--- config.mk ---
export PLATFORM = ihp-sg13g2
export DESIGN_NAME = servo_pwm_bank
export DESIGN_NICKNAME = d
export VERILOG_FILES = /design/src/rtl/servo_pwm_bank.sv
export SDC_FILE = /design/constraint.sdc
export NUM_CORES = 1
export LEC_CHECK = 0
export BUFFER_PORTS_ARGS = -buffer_cell sg13g2_buf_4
export CAP_MARGIN = 20
export CELL_PAD_IN_SITES_DETAIL_PLACEMENT = 1
export CELL_PAD_IN_SITES_GLOBAL_PLACEMENT = 1
export CORE_MARGIN = 22
export CORE_UTILIZATION = 40
export CTS_CLUSTER_SIZE = 8
export DETAILED_ROUTE_END_ITERATION = 10
export GPL_ROUTABILITY_DRIVEN = 0
export PLACE_DENSITY = 0.68
export SLEW_MARGIN = 40
export SYNTH_ARGS = -nofsm -noshare
export SYNTH_HDL_FRONTEND = slang
export SYNTH_SLANG_ARGS = --single-unit
--- constraint.sdc ---
create_clock -name CLK -period 4.1 [get_ports CLK]
set_input_delay 0.205 -clock CLK [delete_from_list [all_inputs] [get_ports CLK]]
set_output_delay 0.205 -clock CLK [all_outputs]
set_load 0.05 [all_outputs]
--- src/rtl/servo_pwm_bank.sv ---
// servo_pwm_bank: multi-channel hobby-servo PWM generator.
// Each channel holds a target angle, slews its commanded position toward it
// once per step frame, and emits one registered pulse per frame whose width
// and enable are latched only at the frame boundary (glitch-free outputs).
module servo_pwm_bank #(
  parameter int NUM_CH      = 3,
  parameter int PERIOD_CYC  = 2000000,
  parameter int MIN_PULSE   = 100000,
  parameter int STEP_CYC    = 555,
  parameter int ANGLE_MAX   = 180,
  parameter int HOME        = 90,
  parameter int SLEW_FRAMES = 1
) (
  input  logic                                          CLK,
  input  logic                                          RST,
  input  logic [((NUM_CH > 1) ? $clog2(NUM_CH) : 1)-1:0] SEL,
  input  logic [7:0]                                    ANGLE,
  input  logic                                          LOAD,
  input  logic [NUM_CH-1:0]                             EN,
  output logic [NUM_CH-1:0]                             SERVO,
  output logic [NUM_CH-1:0]                             BUSY,
  output logic                                          FRAME
);

  localparam int CNT_W     = $clog2(PERIOD_CYC);
  localparam int SEL_W     = (NUM_CH > 1) ? $clog2(NUM_CH) : 1;
  localparam int SDIV_W    = (SLEW_FRAMES > 1) ? $clog2(SLEW_FRAMES) : 1;
  localparam int SDIV_LAST = (SLEW_FRAMES > 1) ? SLEW_FRAMES - 1 : 0;

  localparam logic [7:0]       ANGLE_CAP  = 8'(ANGLE_MAX);
  localparam logic [7:0]       HOME_ANGLE = 8'(HOME);
  localparam logic [CNT_W-1:0] HOME_WIDTH = CNT_W'(MIN_PULSE + STEP_CYC * HOME);
  localparam logic [CNT_W-1:0] CNT_LAST   = CNT_W'(PERIOD_CYC - 1);

  // A pulse that could reach the frame end would never fall; refuse to build.
  if ((MIN_PULSE + STEP_CYC * ANGLE_MAX >= PERIOD_CYC) || (ANGLE_MAX > 255)) begin : g_illegal
    $error("servo_pwm_bank: MIN_PULSE + STEP_CYC*ANGLE_MAX must be below PERIOD_CYC and ANGLE_MAX <= 255");
  end

  logic [CNT_W-1:0]  cnt_q, cnt_d;
  logic [SDIV_W-1:0] sdiv_q, sdiv_d;
  logic [7:0]        target_q [NUM_CH];
  logic [7:0]        target_d [NUM_CH];
  logic [7:0]        pos_q    [NUM_CH];
  logic [7:0]        pos_d    [NUM_CH];
  logic [CNT_W-1:0]  width_q  [NUM_CH];
  logic [CNT_W-1:0]  width_d  [NUM_CH];
  logic [NUM_CH-1:0] en_q, en_d;
  logic [NUM_CH-1:0] servo_q, servo_d;
  logic              boundary;
  logic              step;
  logic              load_ok;
  logic [7:0]        angle_clamped;

  // Frame counter and slew divider; a step frame is a boundary at divider end.
  always_comb begin
    // NOTE: every combinational output gets a default first, so no path leaves it unassigned and no latch is inferred.
    boundary = (cnt_q == CNT_LAST);
    step     = boundary && (sdiv_q == SDIV_W'(SDIV_LAST));
    cnt_d    = boundary ? '0 : cnt_q + CNT_W'(1);
    sdiv_d   = sdiv_q;
    if (boundary) begin
      sdiv_d = (sdiv_q == SDIV_W'(SDIV_LAST)) ? '0 : sdiv_q + SDIV_W'(1);
    end
  end

  // Target writes, position slew, and boundary latching of width/enable.
  always_comb begin
    load_ok       = LOAD && (32'(SEL) < NUM_CH);
    angle_clamped = (ANGLE > ANGLE_CAP) ? ANGLE_CAP : ANGLE;
    en_d          = boundary ? EN : en_q;
    for (int i = 0; i < NUM_CH; i++) begin
      target_d[i] = target_q[i];
      if (load_ok && (SEL == SEL_W'(i))) begin
        target_d[i] = angle_clamped;
      end
      // The step compares against the old target, so a write landing on the
      // boundary only takes effect from the following step frame.
      pos_d[i] = pos_q[i];
      if (step) begin
        if (SLEW_FRAMES == 0) begin
          pos_d[i] = target_q[i];
        end else if (pos_q[i] < target_q[i]) begin
          pos_d[i] = pos_q[i] + 8'd1;
        end else if (pos_q[i] > target_q[i]) begin
          pos_d[i] = pos_q[i] - 8'd1;
        end
      end
      width_d[i] = boundary
                 ? CNT_W'(MIN_PULSE) + CNT_W'(STEP_CYC) * CNT_W'(pos_d[i])
                 : width_q[i];
      servo_d[i] = en_q[i] && (cnt_q < width_q[i]);
      BUSY[i]    = (pos_q[i] != target_q[i]);
    end
  end

  // State registers with synchronous reset.
  always_ff @(posedge CLK) begin
    if (RST) begin
      cnt_q   <= '0;
      sdiv_q  <= '0;
      en_q    <= '0;
      servo_q <= '0;
      // NOTE: these per-channel arrays are a handful of flops, not a RAM, so every element is reset.
      for (int i = 0; i < NUM_CH; i++) begin
        target_q[i] <= HOME_ANGLE;
        pos_q[i]    <= HOME_ANGLE;
        width_q[i]  <= HOME_WIDTH;
      end
    end else begin
      // NOTE: non-blocking assignments so every flop samples pre-edge values regardless of statement order.
      cnt_q   <= cnt_d;
      sdiv_q  <= sdiv_d;
      en_q    <= en_d;
      servo_q <= servo_d;
      for (int i = 0; i < NUM_CH; i++) begin
        target_q[i] <= target_d[i];
        pos_q[i]    <= pos_d[i];
        width_q[i]  <= width_d[i];
      end
    end
  end

  assign SERVO = servo_q;
  assign FRAME = boundary;

endmodule

--- ihp-sg13g2_excerpts/config.mk ---
# From ihp-sg13g2/config.mk (excerpt)
# The design's config.mk overrides what is set with ?=.
export DONT_USE_CELLS += \
sg13g2_lgcp_1 \
sg13g2_sighold \
sg13g2_slgcp_1 \
sg13g2_dfrbp_2
export CORE_MARGIN ?= 17.5
export PLACE_DENSITY ?= 0.65
export MIN_ROUTING_LAYER    ?= Metal2
export MAX_ROUTING_LAYER    ?= Metal5
--- ihp-sg13g2_excerpts/tech.lef ---
# From ihp-sg13g2/lef/sg13g2_tech.lef (excerpt)
LAYER Metal1
  TYPE ROUTING ;
  DIRECTION HORIZONTAL ;
  PITCH 0.42 ;
  WIDTH 0.16 ;
END Metal1
LAYER Metal2
  TYPE ROUTING ;
  DIRECTION VERTICAL ;
  PITCH 0.48 ;
  WIDTH 0.20 ;
END Metal2
LAYER Metal3
  TYPE ROUTING ;
  DIRECTION HORIZONTAL ;
  PITCH 0.42 ;
  WIDTH 0.20 ;
END Metal3
LAYER Metal4
  TYPE ROUTING ;
  DIRECTION VERTICAL ;
  PITCH 0.48 ;
  WIDTH 0.20 ;
END Metal4
LAYER Metal5
  TYPE ROUTING ;
  DIRECTION HORIZONTAL ;
  PITCH 0.42 ;
  WIDTH 0.20 ;
END Metal5
# From ihp-sg13g2/lef/sg13g2_stdcell.lef (excerpt)
SITE CoreSite
  CLASS CORE ;
  SIZE 0.48 BY 3.78 ;
END CoreSite
--- ihp-sg13g2_excerpts/setRC.tcl ---
# From ihp-sg13g2/setRC.tcl (excerpt)
# kohm/um and pF/um, for estimates until the routed wires are extracted.
set_layer_rc -layer Metal2 -resistance 2.53519E-03 -capacitance 1.69121E-04
set_layer_rc -layer Metal3 -resistance 1.54329E-03 -capacitance 1.82832E-04
set_layer_rc -layer Metal4 -resistance 6.31424E-04 -capacitance 1.66454E-04
set_layer_rc -layer Metal5 -resistance 6.84051E-04 -capacitance 8.57431E-05
set_wire_rc -signal -resistance 2.07259E-03 -capacitance 1.73072E-04
set_wire_rc -clock -resistance 2.48603E-03 -capacitance 1.44812E-04
--- ihp-sg13g2_excerpts/cells.lib ---
/* An excerpt, not the whole library; the values are those that the flow read. It holds, for a
   selection of cell families, the type with the most total area after synthesis of the first run.
   Some cells of the worst setup path after synthesis of the first run are included. Some of that
   path's arcs have their delay table, with only the index points near the path's slews and loads.
   Where several tables fit an arc's edges, the slowest sets its delay; tables that set no delay on
   this path are left out. The other tables are samples, cut to their first index points. Other
   cells, attributes and tables are omitted. */
/* ihp-sg13g2/lib/sg13g2_stdcell_typ_1p20V_25C.lib */
library (sg13g2_stdcell_typ_1p20V_25C) {
  delay_model : table_lookup;
  capacitive_load_unit (1,pf);
  leakage_power_unit : "1pW";
  time_unit : "1ns";
  voltage_unit : "1V";
  nom_temperature : 25;
  nom_voltage : 1.2;
  operating_conditions (sg13g2_stdcell_typ_1p20V_25C) {
    process : 1;
    temperature : 25;
    voltage : 1.2;
  }
  lu_table_template (TIMING_DELAY_7x7ds1) {
    variable_1 : input_net_transition;
    variable_2 : total_output_net_capacitance;
  }
  power_lut_template (passive_POWER_7x1ds1) {
    variable_1 : input_transition_time;
  }
  cell (sg13g2_a22oi_1) {
    area : 10.8486;
    pin (Y) {
      direction : "output";
      function : "!((A1*A2)+(B1*B2))";
      max_capacitance : 0.3;
      timing () {
        related_pin : "B1";
        timing_sense : negative_unate;
        timing_type : combinational;
        when : "(A1 * !A2)";
        cell_fall (TIMING_DELAY_7x7ds1) {
          index_1 ("0.0186, 0.0966");
          index_2 ("0.001, 0.0234");
          values ( \
            "0.0392895, 0.132523", \
            "0.0650739, 0.169775" \
          );
        }
      }
    }
    pin (A1) {
      direction : "input";
      capacitance : 0.00310361;
      rise_capacitance : 0.00308057;
      fall_capacitance : 0.00312665;
    }
    pin (A2) {
      direction : "input";
      capacitance : 0.00309569;
      rise_capacitance : 0.00314706;
      fall_capacitance : 0.00304433;
    }
    pin (B1) {
      direction : "input";
      capacitance : 0.00303787;
      rise_capacitance : 0.00317505;
      fall_capacitance : 0.0029007;
    }
    pin (B2) {
      direction : "input";
      capacitance : 0.00301539;
      rise_capacitance : 0.00307879;
      fall_capacitance : 0.002952;
    }
  }
  cell (sg13g2_and4_1) {
    area : 14.5152;
    pin (X) {
      direction : "output";
      function : "(A*B*C*D)";
      max_capacitance : 0.3;
      timing () {
        related_pin : "D";
        timing_sense : positive_unate;
        timing_type : combinational;
        cell_rise (TIMING_DELAY_7x7ds1) {
          index_1 ("0.0186, 0.0966");
          index_2 ("0.001, 0.0234");
          values ( \
            "0.139669, 0.222515", \
            "0.167619, 0.250848" \
          );
        }
      }
    }
    pin (A) {
      direction : "input";
      capacitance : 0.00236977;
      rise_capacitance : 0.0023564;
      fall_capacitance : 0.00238314;
    }
    pin (B) {
      direction : "input";
      capacitance : 0.00249579;
      rise_capacitance : 0.00253026;
      fall_capacitance : 0.00246131;
    }
    pin (C) {
      direction : "input";
      capacitance : 0.00249119;
      rise_capacitance : 0.00253497;
      fall_capacitance : 0.00244741;
    }
    pin (D) {
      direction : "input";
      capacitance : 0.00249915;
      rise_capacitance : 0.00255237;
      fall_capacitance : 0.00244592;
    }
  }
  cell (sg13g2_buf_1) {
    area : 7.2576;
    pin (X) {
      direction : "output";
      function : "A";
      max_capacitance : 0.3;
      timing () {
        related_pin : "A";
        timing_sense : positive_unate;
        timing_type : combinational;
        cell_rise (TIMING_DELAY_7x7ds1) {
          index_1 ("0.0186, 0.0966");
          index_2 ("0.001, 0.0234, 0.039");
          values ( \
            "0.0497009, 0.115315, 0.158891", \
            "0.0829743, 0.149228, 0.192875" \
          );
        }
      }
    }
    pin (A) {
      direction : "input";
      capacitance : 0.00226339;
      rise_capacitance : 0.00229273;
      fall_capacitance : 0.00223405;
    }
  }
  cell (sg13g2_dfrbpq_1) {
    area : 48.9888;
    cell_leakage_power : 510.516;
    pin (Q) {
      direction : "output";
      function : "IQ";
      max_capacitance : 0.3;
    }
    pin (CLK) {
      direction : "input";
      capacitance : 0.00276968;
      rise_capacitance : 0.00296935;
      fall_capacitance : 0.00253673;
      internal_power () {
        rise_power (passive_POWER_7x1ds1) {
          index_1 ("0.0186, 0.0966, 0.174");
          values ( \
            "0.0110468, 0.0106605, 0.0106869" \
          );
        }
      }
    }
    pin (D) {
      direction : "input";
      capacitance : 0.00141962;
      rise_capacitance : 0.00140953;
      fall_capacitance : 0.00142972;
    }
    pin (RESET_B) {
      direction : "input";
      capacitance : 0.00508666;
      rise_capacitance : 0.00509659;
      fall_capacitance : 0.00507838;
    }
    ff (IQ,IQN) {
      clear : "RESET_B'";
      clocked_on : "CLK";
      next_state : "D";
    }
  }
  cell (sg13g2_nand2_1) {
    area : 7.2576;
    cell_leakage_power : 81.2456;
    pin (Y) {
      direction : "output";
      function : "!(A*B)";
      max_capacitance : 0.3;
    }
    pin (A) {
      direction : "input";
      capacitance : 0.00288593;
      rise_capacitance : 0.00292764;
      fall_capacitance : 0.00284422;
    }
    pin (B) {
      direction : "input";
      capacitance : 0.00297812;
      rise_capacitance : 0.00309603;
      fall_capacitance : 0.0028602;
    }
  }
  cell (sg13g2_nor2_1) {
    area : 7.2576;
    cell_leakage_power : 82.9235;
    pin (Y) {
      direction : "output";
      function : "!(A+B)";
      max_capacitance : 0.3;
    }
    pin (A) {
      direction : "input";
      capacitance : 0.00304068;
      rise_capacitance : 0.00301218;
      fall_capacitance : 0.00306918;
    }
    pin (B) {
      direction : "input";
      capacitance : 0.00291906;
      rise_capacitance : 0.00299277;
      fall_capacitance : 0.00284534;
    }
  }
  cell (sg13g2_nor4_1) {
    area : 10.8864;
    pin (Y) {
      direction : "output";
      function : "!(A+B+C+D)";
      max_capacitance : 0.3;
      timing () {
        related_pin : "D";
        timing_sense : negative_unate;
        timing_type : combinational;
        cell_rise (TIMING_DELAY_7x7ds1) {
          index_1 ("0.0186, 0.0966");
          index_2 ("0.001, 0.0234");
          values ( \
            "0.0712824, 0.340684", \
            "0.0957404, 0.36616" \
          );
        }
      }
    }
    pin (A) {
      direction : "input";
      capacitance : 0.00298675;
      rise_capacitance : 0.0029524;
      fall_capacitance : 0.00302109;
    }
    pin (B) {
      direction : "input";
      capacitance : 0.003003;
      rise_capacitance : 0.00299387;
      fall_capacitance : 0.00301212;
    }
    pin (C) {
      direction : "input";
      capacitance : 0.00297233;
      rise_capacitance : 0.00298617;
      fall_capacitance : 0.00295848;
    }
    pin (D) {
      direction : "input";
      capacitance : 0.00283259;
      rise_capacitance : 0.00292446;
      fall_capacitance : 0.00274073;
    }
  }
  cell (sg13g2_o21ai_1) {
    area : 9.072;
    cell_leakage_power : 126.64;
    pin (Y) {
      direction : "output";
      function : "!((A1+A2)*B1)";
      max_capacitance : 0.3;
      timing () {
        related_pin : "A2";
        timing_sense : negative_unate;
        timing_type : combinational;
        cell_rise (TIMING_DELAY_7x7ds1) {
          index_1 ("0.0186, 0.0966");
          index_2 ("0.001, 0.0234, 0.039");
          values ( \
            "0.0584838, 0.216364, 0.323736", \
            "0.0878974, 0.251992, 0.359716" \
          );
        }
      }
    }
    pin (A1) {
      direction : "input";
      capacitance : 0.00337155;
      rise_capacitance : 0.00346418;
      fall_capacitance : 0.00327892;
    }
    pin (A2) {
      direction : "input";
      capacitance : 0.0033406;
      rise_capacitance : 0.00352754;
      fall_capacitance : 0.00315366;
    }
    pin (B1) {
      direction : "input";
      capacitance : 0.00320963;
      rise_capacitance : 0.00329962;
      fall_capacitance : 0.00311964;
    }
  }
  cell (sg13g2_xnor2_1) {
    area : 14.5152;
    cell_leakage_power : 194.767;
    pin (Y) {
      direction : "output";
      function : "!(A^B)";
      max_capacitance : 0.3;
      timing () {
        related_pin : "B";
        timing_sense : non_unate;
        timing_type : combinational;
        cell_rise (TIMING_DELAY_7x7ds1) {
          index_1 ("0.0186, 0.0966, 0.174, 0.3294");
          index_2 ("0.001, 0.0234");
          values ( \
            "0.04714, 0.18021", \
            "0.0754391, 0.216223", \
            "0.0931871, 0.250497", \
            "0.117208, 0.310498" \
          );
        }
      }
    }
    pin (A) {
      direction : "input";
      capacitance : 0.00562179;
      rise_capacitance : 0.00565498;
      fall_capacitance : 0.0055886;
    }
    pin (B) {
      direction : "input";
      capacitance : 0.00508831;
      rise_capacitance : 0.00510961;
      fall_capacitance : 0.00506701;
    }
  }
}
* Use of the excerpt's cells after synthesis of the first run
** Cells by type
- dfrbpq_1 :: number 129, area of all instances 6319.6 µm²
- xnor2_1 :: number 146, area of all instances 2119.2 µm²
- o21ai_1 :: number 196, area of all instances 1778.1 µm²
- nand2_1 :: number 242, area of all instances 1756.3 µm²
- nor2_1 :: number 226, area of all instances 1640.2 µm²
- buf_1 :: number 171, area of all instances 1241.0 µm²
- a22oi_1 :: number 63, area of all instances 683.5 µm²
- nor4_1 :: number 39, area of all instances 424.6 µm²
- and4_1 :: number 13, area of all instances 188.7 µm²
- types not in the excerpt (26) :: number 1007, area of all instances 10630.6 µm²
- total :: number 2232, area of all instances 26781.8 µm²

* Worst setup path after synthesis of the first run, arc by arc
Ideal clock, no wire load.
** Start of the path
- Path kind :: flip-flop to flip-flop
- Launch clock arrival :: 0.0000 ns
** Arc by arc
- dfrbpq_1 :: arc CLK -> Q, edges rise -> rise, input slew 0.0000 ns, load capacitance 0.0087 pF, cell delay 0.1698 ns
- buf_8 :: arc A -> X, edges rise -> rise, input slew 0.0467 ns, load capacitance 0.0274 pF, cell delay 0.0799 ns
- and4_1 :: arc D -> X, edges rise -> rise, input slew 0.0283 ns, load capacitance 0.0039 pF, cell delay 0.1537 ns
- buf_4 :: arc A -> X, edges rise -> rise, input slew 0.0422 ns, load capacitance 0.0144 pF, cell delay 0.0945 ns
- nand4_1 :: arc D -> Y, edges rise -> fall, input slew 0.0328 ns, load capacitance 0.0036 pF, cell delay 0.1080 ns
- buf_4 :: arc A -> X, edges fall -> fall, input slew 0.0928 ns, load capacitance 0.0252 pF, cell delay 0.1151 ns
- or3_1 :: arc B -> X, edges fall -> fall, input slew 0.0362 ns, load capacitance 0.0036 pF, cell delay 0.1430 ns
- buf_4 :: arc A -> X, edges fall -> fall, input slew 0.0361 ns, load capacitance 0.0258 pF, cell delay 0.0881 ns
- or2_1 :: arc A -> X, edges fall -> fall, input slew 0.0350 ns, load capacitance 0.0036 pF, cell delay 0.1062 ns
- buf_4 :: arc A -> X, edges fall -> fall, input slew 0.0301 ns, load capacitance 0.0087 pF, cell delay 0.0733 ns
- o21ai_1 :: arc A2 -> Y, edges fall -> rise, input slew 0.0224 ns, load capacitance 0.0138 pF, cell delay 0.1500 ns
- xnor2_1 :: arc B -> Y, edges rise -> rise, input slew 0.1706 ns, load capacitance 0.0087 pF, cell delay 0.1463 ns
- buf_8 :: arc A -> X, edges rise -> rise, input slew 0.1227 ns, load capacitance 0.0246 pF, cell delay 0.1114 ns
- xnor2_1 :: arc B -> Y, edges rise -> rise, input slew 0.0305 ns, load capacitance 0.0107 pF, cell delay 0.1096 ns
- or3_1 :: arc C -> X, edges rise -> rise, input slew 0.1193 ns, load capacitance 0.0025 pF, cell delay 0.1039 ns
- and4_1 :: arc B -> X, edges rise -> rise, input slew 0.0271 ns, load capacitance 0.0023 pF, cell delay 0.1356 ns
- buf_1 :: arc A -> X, edges rise -> rise, input slew 0.0366 ns, load capacitance 0.0117 pF, cell delay 0.0889 ns
- a22oi_1 :: arc B1 -> Y, edges rise -> fall, input slew 0.0578 ns, load capacitance 0.0109 pF, cell delay 0.0959 ns
- xnor2_1 :: arc B -> Y, edges fall -> fall, input slew 0.0932 ns, load capacitance 0.0084 pF, cell delay 0.1337 ns
- nor4_1 :: arc D -> Y, edges fall -> rise, input slew 0.0817 ns, load capacitance 0.0057 pF, cell delay 0.1475 ns
- a221oi_1 :: arc B2 -> Y, edges rise -> fall, input slew 0.1616 ns, load capacitance 0.0115 pF, cell delay 0.1498 ns
- o21ai_1 :: arc A1 -> Y, edges fall -> rise, input slew 0.1332 ns, load capacitance 0.0106 pF, cell delay 0.1751 ns
- mux2_1 :: arc S -> X, edges rise -> fall, input slew 0.1469 ns, load capacitance 0.0030 pF, cell delay 0.1916 ns
- a221oi_1 :: arc B2 -> Y, edges fall -> rise, input slew 0.0366 ns, load capacitance 0.0014 pF, cell delay 0.1177 ns
** At the end point
- Data arrival time :: 2.9884 ns
- Required time :: 3.9618 ns
- Slack :: 0.9734 ns

==> impl_metrics.toml, run 1 <==
[yosys]
synth-simple-area-share = 0.315
syn_avg_cell_area_um2 = 12.0
synthFlopType = "dfrbpq_1"
synth_seq_cells = 129
synth.yosys.seq_area_share = 0.236
yosysWarnings = 4
synthXorXnorAreaFrac = 0.0943
yosys-top-cells-area = "dfrbpq_1, xnor2_1, o21ai_1"
syn_area_mm2 = 0.0268
yosysTopAreaCell = "dfrbpq_1"
synth_comb_area_leader = "simple AND/OR/NAND/NOR gates"
synth_compound_area_frac = 0.217
muxShareOfSynthArea = 0.0312
synth_top_area_share = 0.236
synthDistinctLibCells = 35
postSynthCellCount = 2232

[worst_setup_path]
cp.arrival_ns = 4.12
end_kind = "register"
crit_type = "register to register"
cp.required_ns = 4.33
crit_fanout = 8
start_kind = "register"

[global_route]
grt_pass1_wl_mm = 111
grt_util_metal2 = 0.253
grt_pass1_vias = 16300
busiest_layer = "Metal2"
grt_start_max_net_pins = 17
track_usage = 0.0998
use_metal4 = 0.00241
antenna_found_initial = 0
grt_use_metal3 = 0.154
grt_remaining_overflow = 0

[power]
comb_power_share = 0.162
p_total_mw = 3.99
power_frac_clock = 0.420
p_leak_nw = 2210
power_switching_uw = 936
p_per_area_mw_per_mm2 = 137
swShare = 0.235
seq_power_share = 0.418
internal_power_mw = 3.05
ir_worst_vdd_v = 0.00154

[cts]
clock_latency_ns = 0.38
root_buffer = "buf_8"
tritoncts = "built"
cts_sinks = 129
cts_made_buffers = 49
cts.path.max_buffers = 3
htree_levels = 5
clk_pin_slew_ns = 0.03

[sta]
slew_violations = 0
setup-violations-final = 0
rsz0062_at_grt = "yes"
relSlewSlack = 0.777
fanout_violations = 1
timing.final.crit_period_ns = 3.89
fin_skew_ns = 0.00775
period_share = 0.949
fmaxAchievable_mhz = 257
worstMarginPinSlew_ns = 0.559
hold_violations = 0
timing.setup.tns_ns = 0

[finish]
drive_gt1_frac = 0.0427
antennaDiodeCount = 0
finalNonFillerCells = 2412
nFillCells = 5028
ff_latch_area_mm2 = 0.00632
multi_input_area_mm2 = 0.0176
syn2layout_area_growth_pct = 8.91
final_cell_mix = "nand2_1, buf_1, nor2_1, o21ai_1, a21oi_1"
final_common_cell = "nand2_1"
nNetsFinal = 2429

[min_path]
holdCritPathClass = "input port to register"

[drt]
ant_nets = 0
viasPerCell = 6.67
num_vias = 16100
wire_per_inst_um = 29.4
drtIter0Drc = 1099
routed_wl_mm = 71.0
drcViolationCount = 0
dr.pass1.iters = 5

[placement]
placed_cells = 2321
dpl.hpwl_mm = 56.8
place.port_buffers = 22

[die]
die_y_um = 303
die-area_mm2 = 0.0917
num_io_pins = 23
rows = 68
num_tap_cells = 0
initial_core_util = 0.404
die_w_um = 303
core_area_mm2 = 0.0664

[status]
status = "finished with violations"
violations = "fanout limit"

[run]
max_cap_viol_count = 0
final timing paths:
path                               start         endpoint  slack (ns)  cells after the start
worst max register to register  cnt_q[3]   width_q[0][16]        0.21                     19
worst min register to register   en_q[2]         SERVO[2]        0.28                      2
worst max-delay path            cnt_q[3]   width_q[0][16]        0.21                     19
worst min-delay path            ANGLE[7]  target_q[0][15]        0.05                      3
registers in the layout, summed over array words and instances, names as in the netlist:
register	cells
pos_q	24
cnt_q	21
width_q	54
target_q	24
SERVO	3
en_q	3
cell families after synthesis:
group,Yosys count
and+or+nand+nor,961
AOI/OAI and AO/OA,560
buffers and inverters,362
xor gates and xnor gates,174
DFF,129
muxes,45
other,1
synthesized netlist by cell type (all sizes together) (61+ instances only):
cell / instances
buf: 280
nand2: 242
nor2: 226
o21ai: 196
a21oi: 169
xnor2: 146
dfrbpq: 129
nand3: 102
inv: 82
a221oi: 75
a22oi: 63
nand2b: 63
nor3: 61
layout make-up:
class | instances | share of cell area
multi-input cells | 1740 | 0.603
clock buffers | 49 | 0.0516
repair buffers | 282 | 0.0808
flip-flops and latches | 129 | 0.217
inverters | 82 | 0.0155
tie cells | 129 | 0.0321
clock inverters | 1 | 0.000187
timing repair:
| action | CTS | global route |
|---|---|---|
| setup endpoints to repair | 0 | 18 |
| hold buffers | 7 | 0 |
| endpoints found under the hold margin | 4 | 0 |
| setup buffers | 0 | 34 |
| gates resized for setup | 0 | 2 |
worst max-delay path: stages (launching register included):
cell	delay, ns
dfrbpq_1	0.27
and4_1	0.25
nand4_1	0.13
buf_1	0.17
or3_1	0.26
or2_1	0.17
o21ai_1	0.23
xnor2_1	0.16
buf_2	0.13
buf_1	0.21
xnor2_1	0.20
xnor2_1	0.14
xnor2_1	0.21
a21o_1	0.18
xnor2_1	0.10
nor4_1	0.21
a221oi_1	0.18
o21ai_1	0.20
mux2_1	0.21
a221oi_1	0.13
power by group through the flow:
stage | logic [mW] | registers, mW | clock network (mW)
CTS | 0.637 | 1.67 | 1.70
detailed placement | 0.631 | 1.68 | 0
finish | 0.647 | 1.67 | 1.68
global placement | 0.617 | 1.68 | 0
floorplan | 0.502 | 1.67 | 0
global route | 0.712 | 1.67 | 1.76
layer usage:
metal | wire (µm) | vias up
Metal3 | 30700 | 410
Metal5 | 0 | -
Metal1 | - | 8023
Metal2 | 37900 | 7666
Metal4 | 2350 | 0
metrics by stage:
step | hold slack, ns | instance area, µm² | utilization | setup WS (ns)
finish | 0.0475 | 29200 | 0.439 | 0.209
detailed placement | 0.278 | 27300 | 0.411 | 0.117
floorplan | 0.249 | 27700 | - | 0.973
global placement | 0.277 | 27300 | 0.411 | 0.214
CTS | 0.0107 | 28900 | 0.435 | 0.101
global route | 0.0228 | 29200 | 0.439 | -0.0980
No activity file was read; power rests on OpenSTA's default activity.
==> inputs of run 2 (changes only) <==
--- a/config.mk
+++ b/config.mk
@@ -8,13 +8,14 @@
 export BUFFER_PORTS_ARGS = -buffer_cell sg13g2_buf_4
 export CAP_MARGIN = 20
 export CELL_PAD_IN_SITES_DETAIL_PLACEMENT = 1
-export CELL_PAD_IN_SITES_GLOBAL_PLACEMENT = 1
+export CELL_PAD_IN_SITES_GLOBAL_PLACEMENT = 2
 export CORE_MARGIN = 22
 export CORE_UTILIZATION = 40
+export CTS_BUF_LIST = sg13g2_buf_4 sg13g2_buf_8 sg13g2_buf_16
 export CTS_CLUSTER_SIZE = 8
 export DETAILED_ROUTE_END_ITERATION = 10
 export GPL_ROUTABILITY_DRIVEN = 0
-export PLACE_DENSITY = 0.68
+export PLACE_DENSITY = 0.82
 export SLEW_MARGIN = 40
 export SYNTH_ARGS = -nofsm -noshare
 export SYNTH_HDL_FRONTEND = slang
==> run 2 against run 1 <==
Against the previous run: the flow still finishes with violations (fanout limit); cell count fell by 0.46%; critical endpoint unchanged; hold slack improved by 0.040 ns; fmax rose by 2.1%; sequential power barely moved; die area did not move; combinational power fell by 1%; wire length fell by 0.10%; critical path type unchanged; largest cell class unchanged; core utilization fell by 0.077 points.
==> impl_metrics.toml, run 2 (synthesis gave the netlist of run 1 again) <==
[status]
status = "finished with violations"
violations = "fanout limit"

[cts]
clk_pin_slew_ns = 0.03
root_buffer = "buf_8"
cts_made_buffers = 49
clock_latency_ns = 0.39
htree_levels = 5
tritoncts = "built"
cts.path.max_buffers = 3
cts_sinks = 129

[finish]
final_common_cell = "nand2_1"
syn2layout_area_growth_pct = 8.73
drive_gt1_frac = 0.0475
top_regs = "width_q (54), pos_q (24), target_q (24)"
nFillCells = 5044
largest_register_ff_count = 54
regMostFlops = "width_q"
finalNonFillerCells = 2401
nNetsFinal = 2418
final_cell_mix = "nand2_1, nor2_1, buf_1, o21ai_1, a21oi_1"
antennaDiodeCount = 0
final_util = 0.439

[placement]
place.port_buffers = 22
placed_cells = 2320
dpl.hpwl_mm = 56.2

[run]
max_cap_viol_count = 0

[sta]
worstMarginPinSlew_ns = 0.506
hold_violations = 0
relSlewSlack = 0.798
timing.setup.tns_ns = 0
setup-violations-final = 0
hold_slack_ns = 0.0872
timing.final.crit_period_ns = 3.81
slew_violations = 0
fin_skew_ns = 0.0162
rsz0062_at_grt = "yes"
fanout_violations = 1
period_share = 0.929
fmaxAchievable_mhz = 262

[die]
die-area_mm2 = 0.0917
initial_core_util = 0.404
core_area_mm2 = 0.0664
num_io_pins = 23
num_tap_cells = 0
rows = 68
die_w_um = 303
die_y_um = 303

[worst_setup_path]
r2r_start = "cnt_q[0]"
r2r_cells = 18
r2r_end = "width_q[0][16]"
crit_fanout = 8
start_kind = "register"
slowest_stage = "dfrbpq_1"
worstPathCellList = "and4_1 > nand4_1 > buf_1 > or3_1 > buf_1 > nor4_2 > a21o_1 > nand3_1 > nor2_1 > a22oi_1 > o21ai_1 > nand3_1 > and3_1 > nor4_1 > a221oi_1 > o21ai_1 > mux2_1 > a221oi_1"
rrSetupSlack_ns = 0.29
max_stage_delay_ns = 0.27
end_kind = "register"
cp.arrival_ns = 4.04
crit_buf_inv = 2
worst_path_dominant_cell_family = "simple AND/OR/NAND/NOR gates"
crit_type = "register to register"
cp.required_ns = 4.33

[drt]
dr.pass1.iters = 5
drcViolationCount = 0
wire_per_inst_um = 29.5
num_vias = 16000
viasPerCell = 6.66
routed_wl_mm = 70.9
drtIter0Drc = 979
ant_nets = 0

[min_path]
hold_start = "SEL[1]"
hold_path_end = "target_q[0][15]"
holdCritPathClass = "input port to register"
whs_path_depth = 4

[global_route]
grt_pass1_vias = 16100
grt_remaining_overflow = 0
grt_pass1_wl_mm = 110
antenna_found_initial = 0
track_usage = 0.0991
grt_start_max_net_pins = 17

[power]
swShare = 0.236
p_per_area_mw_per_mm2 = 137
comb_power_share = 0.160
p_leak_nw = 2210
internal_power_mw = 3.05
p_total_mw = 3.99
power_frac_clock = 0.422
power_switching_uw = 939
ir_worst_vdd_v = 0.00177
seq_power_share = 0.418
[run 2: cell count changes in the layout (fill, tap and decap cells not counted), moves of 2 or more]
cell / delta
nor4_1: -2
nor4_2: +2
nor2_1: -3
buf_2: +5
nor2_2: +3
buf_1: -14
[run 2: layer usage]
metal / track usage / part of all wire / routed length, µm / up-vias
Metal2: 0.246 / 0.52 / 36700 / 7574
Metal5: 0 / 0.00031 / 22 / -
Metal1: - / - / - / 7997
Metal4: 0.00139 / 0.036 / 2570 / 4
Metal3: 0.158 / 0.45 / 31600 / 412
[run 2: cell type report]
cell class                      count  area, µm²  area share
Inverter                           82        452      0.0155
Clock inverter                      1       5.44    0.000187
Timing Repair Buffer              271       2260      0.0776
Clock buffer                       49       1500      0.0517
Sequential cell                   129       6320       0.217
Multi-Input combinational cell   1740      17600       0.606
Tie cell                          129        936      0.0321
[run 2: timing repair]
item | CTS | global route
hold endpoints to repair | 6 | 1
endpoints found under the setup margin | 0 | 19
gates resized for setup | 0 | 8
hold buffers | 5 | 1
setup buffers | 0 | 25
[run 2: power by group through the flow]
stage	clock network [mW]	logic, mW	registers, mW
after floorplan	0	0.502	1.67
after global placement	0	0.602	1.68
after detailed placement	0	0.618	1.68
after CTS	1.70	0.625	1.67
after global routing	1.77	0.702	1.67
final	1.68	0.639	1.67
[run 2: worst register-to-register path, stage by stage, from the launching register on]
cell and delay [ns]:
dfrbpq_1 0.27, and4_1 0.25, nand4_1 0.12, buf_1 0.19, or3_1 0.23, buf_1 0.15
nor4_2 0.19, a21o_1 0.18, nand3_1 0.27, nor2_1 0.26, a22oi_1 0.15, o21ai_1 0.19
nand3_1 0.15, and3_1 0.13, nor4_1 0.20, a221oi_1 0.18, o21ai_1 0.20, mux2_1 0.21
a221oi_1 0.15
[run 2: how the worst max path moves through the flow]
stage,from,to,cells past startpoint
floorplan,cnt_q[3],width_q[0][16],23
global placement,cnt_q[3],width_q[0][58],18
detailed placement,cnt_q[3],width_q[0][59],17
CTS,cnt_q[0],width_q[0][57],17
global route,cnt_q[0],width_q[0][16],18
finish,cnt_q[0],width_q[0][16],18
[run 2: stage by stage]
step / area [µm²] / setup slack (ns)
after CTS: 28800 / 0.129
after detailed placement: 27200 / 0.137
after global routing: 29100 / -0.0786
after global placement: 27200 / 0.160
after floorplan: 27700 / 0.973
final: 29100 / 0.290
==> inputs of run 3 (changes only) <==
--- a/config.mk
+++ b/config.mk
@@ -15,7 +15,7 @@
 export CTS_CLUSTER_SIZE = 8
 export DETAILED_ROUTE_END_ITERATION = 10
 export GPL_ROUTABILITY_DRIVEN = 0
-export PLACE_DENSITY = 0.82
+export PLACE_DENSITY_LB_ADDON = 0.3
 export SLEW_MARGIN = 40
 export SYNTH_ARGS = -nofsm -noshare
 export SYNTH_HDL_FRONTEND = slang
==> run 3 against run 2 <==
Against the previous run: combinational power grew 1%; largest cell class unchanged; wire length is essentially flat; fmax shrank 0.78%; first-iteration DRC count shrank 8.5%; the run still ends with fanout limit unresolved; die area is the same; cell area grew 1.2%.
==> impl_metrics.toml, run 3 (synthesis gave the netlist of run 1 again) <==
[finish]
drive_gt1_frac = 0.0522
nNetsFinal = 2450
final_util = 0.444
syn2layout_area_growth_pct = 10.0
finalNonFillerCells = 2433
multi_input_area_mm2 = 0.0177
largest_register_ff_count = 54
nFillCells = 5084
regMostFlops = "width_q"
final_cell_mix = "nand2_1, buf_1, nor2_1, o21ai_1, a21oi_1"
antennaDiodeCount = 0
top_regs = "width_q (54), pos_q (24), target_q (24)"
final_cell_area_mm2 = 0.0295
ff_latch_area_mm2 = 0.00632
final_common_cell = "nand2_1"

[die]
die-area_mm2 = 0.0917
num_tap_cells = 0
die_w_um = 303
num_io_pins = 23
core_area_mm2 = 0.0664
die_y_um = 303
initial_core_util = 0.404
rows = 68

[cts]
tritoncts = "built"
cts_sinks = 129
clk_pin_slew_ns = 0.03
root_buffer = "buf_8"
htree_levels = 5
cts_made_buffers = 49
clock_latency_ns = 0.39
cts.path.max_buffers = 3

[worst_setup_path]
cp.arrival_ns = 4.10
crit_fanout = 8
r2r_start = "cnt_q[3]"
r2r_end = "width_q[0][36]"
rrSetupSlack_ns = 0.26
crit_end = "width_q[0][36]"
crit_type = "register to register"
crit_start = "cnt_q[3]"
start_kind = "register"
cp.required_ns = 4.36
r2r_cells = 20
end_kind = "register"

[drt]
wl_metal4_mm = 2.26
metal3RoutedLength_mm = 31.6
dr.pass1.iters = 5
num_vias = 15900
wire_per_inst_um = 29.1
ant_nets = 0
wl_metal2_mm = 37.0
drtIter0Drc = 896
routed_wl_mm = 70.9
viasPerCell = 6.54
drcViolationCount = 0

[run]
max_cap_viol_count = 0

[sta]
fin_skew_ns = 0.0143
relSlewSlack = 0.801
fanout_violations = 1
timing.final.crit_period_ns = 3.84
period_share = 0.937
setup-violations-final = 0
layout_setup_ws_ns = 0.260
hold_violations = 0
slew_violations = 0
fmaxAchievable_mhz = 260
worstMarginPinSlew_ns = 0.500
rsz0062_at_grt = "yes"

[power]
power_switching_uw = 943
swShare = 0.236
p_total_mw = 4.00
ir_worst_vdd_v = 0.00402
power_frac_clock = 0.422
p_leak_nw = 2180
p_per_area_mw_per_mm2 = 136
comb_power_share = 0.162
internal_power_mw = 3.05
seq_power_share = 0.416

[global_route]
grt_pass1_wl_mm = 110
track_usage = 0.0995
grt_pass1_vias = 16200
grt_start_max_net_pins = 17
grt_remaining_overflow = 0
antenna_found_initial = 0

[placement]
placed_cells = 2333
pre_cts_ws_ns = -0.00426
place.port_buffers = 22
dpl.hpwl_mm = 56.9
dpl-instance-area_mm2 = 0.0274

[min_path]
holdCritPathClass = "input port to register"
whs_path_depth = 3

[status]
status = "finished with violations"
violations = "fanout limit"
-- run 3: cell type report --
cell class / instances / area share
Timing Repair Buffer: 303 / 0.0880
Clock buffer: 49 / 0.0510
Inverter: 82 / 0.0153
Clock inverter: 1 / 0.000185
Tie cell: 129 / 0.0318
Sequential cell: 129 / 0.214
Multi-Input combinational cell: 1740 / 0.599
-- run 3: critical path, stage by stage (launching register included) --
cell	delay, ns
dfrbpq_1	0.27
and4_1	0.27
nand4_1	0.19
buf_2	0.17
or3_1	0.26
buf_4	0.15
buf_4	0.13
nor4_1	0.15
o21ai_1	0.12
nand3_1	0.10
nand2_1	0.07
buf_1	0.13
nand2_1	0.13
a21oi_1	0.10
nor4_1	0.20
xnor2_1	0.32
xnor2_1	0.26
and3_2	0.16
a221oi_1	0.24
mux2_1	0.22
a21oi_1	0.07
-- run 3: through the flow --
step | setup TNS [ns] | hold WS, ns
detailed placement | -0.00426 | 0.283
floorplan | 0 | 0.249
finish | 0 | 0.0476
CTS | 0 | 0.0152
global placement | 0 | 0.274
global route | -0.0434 | 0.0197
-- run 3: layer usage --
| metal | global-route usage | part of all wire |
|---|---|---|
| Metal2 | 0.246 | 0.52 |
| Metal3 | 0.160 | 0.45 |
| Metal4 | 0.00125 | 0.032 |
| Metal5 | 0 | 0.00069 |
-- run 3: worst min-delay path by stage --
stage	slack (ns)	startpoint	to
finish	0.05	SEL[0]	target_q[0][15]
global route	0.02	SEL[0]	target_q[0][15]
CTS	0.02	SEL[0]	target_q[0][15]
detailed placement	0.28	width_q[0][13]	width_q[0][13]
global placement	0.27	width_q[0][13]	width_q[0][13]
floorplan	0.25	en_q[2]	SERVO[2]
-- run 3: power groups by stage --
stage          clock network (mW)  logic [mW]  registers (mW)
2_1_floorplan                   0       0.502            1.67
3_3_place_gp                    0       0.610            1.68
3_5_place_dp                    0       0.623            1.68
4_1_cts                      1.71       0.629            1.67
5_1_grt                      1.78       0.714            1.67
6_report                     1.69       0.647            1.67
-- run 3: what timing repair did --
action,in CTS,in global routing
hold buffers,3,0
endpoints found under the hold margin,3,0
gates resized for setup,0,7
setup endpoints to repair,0,25
setup buffers,0,47
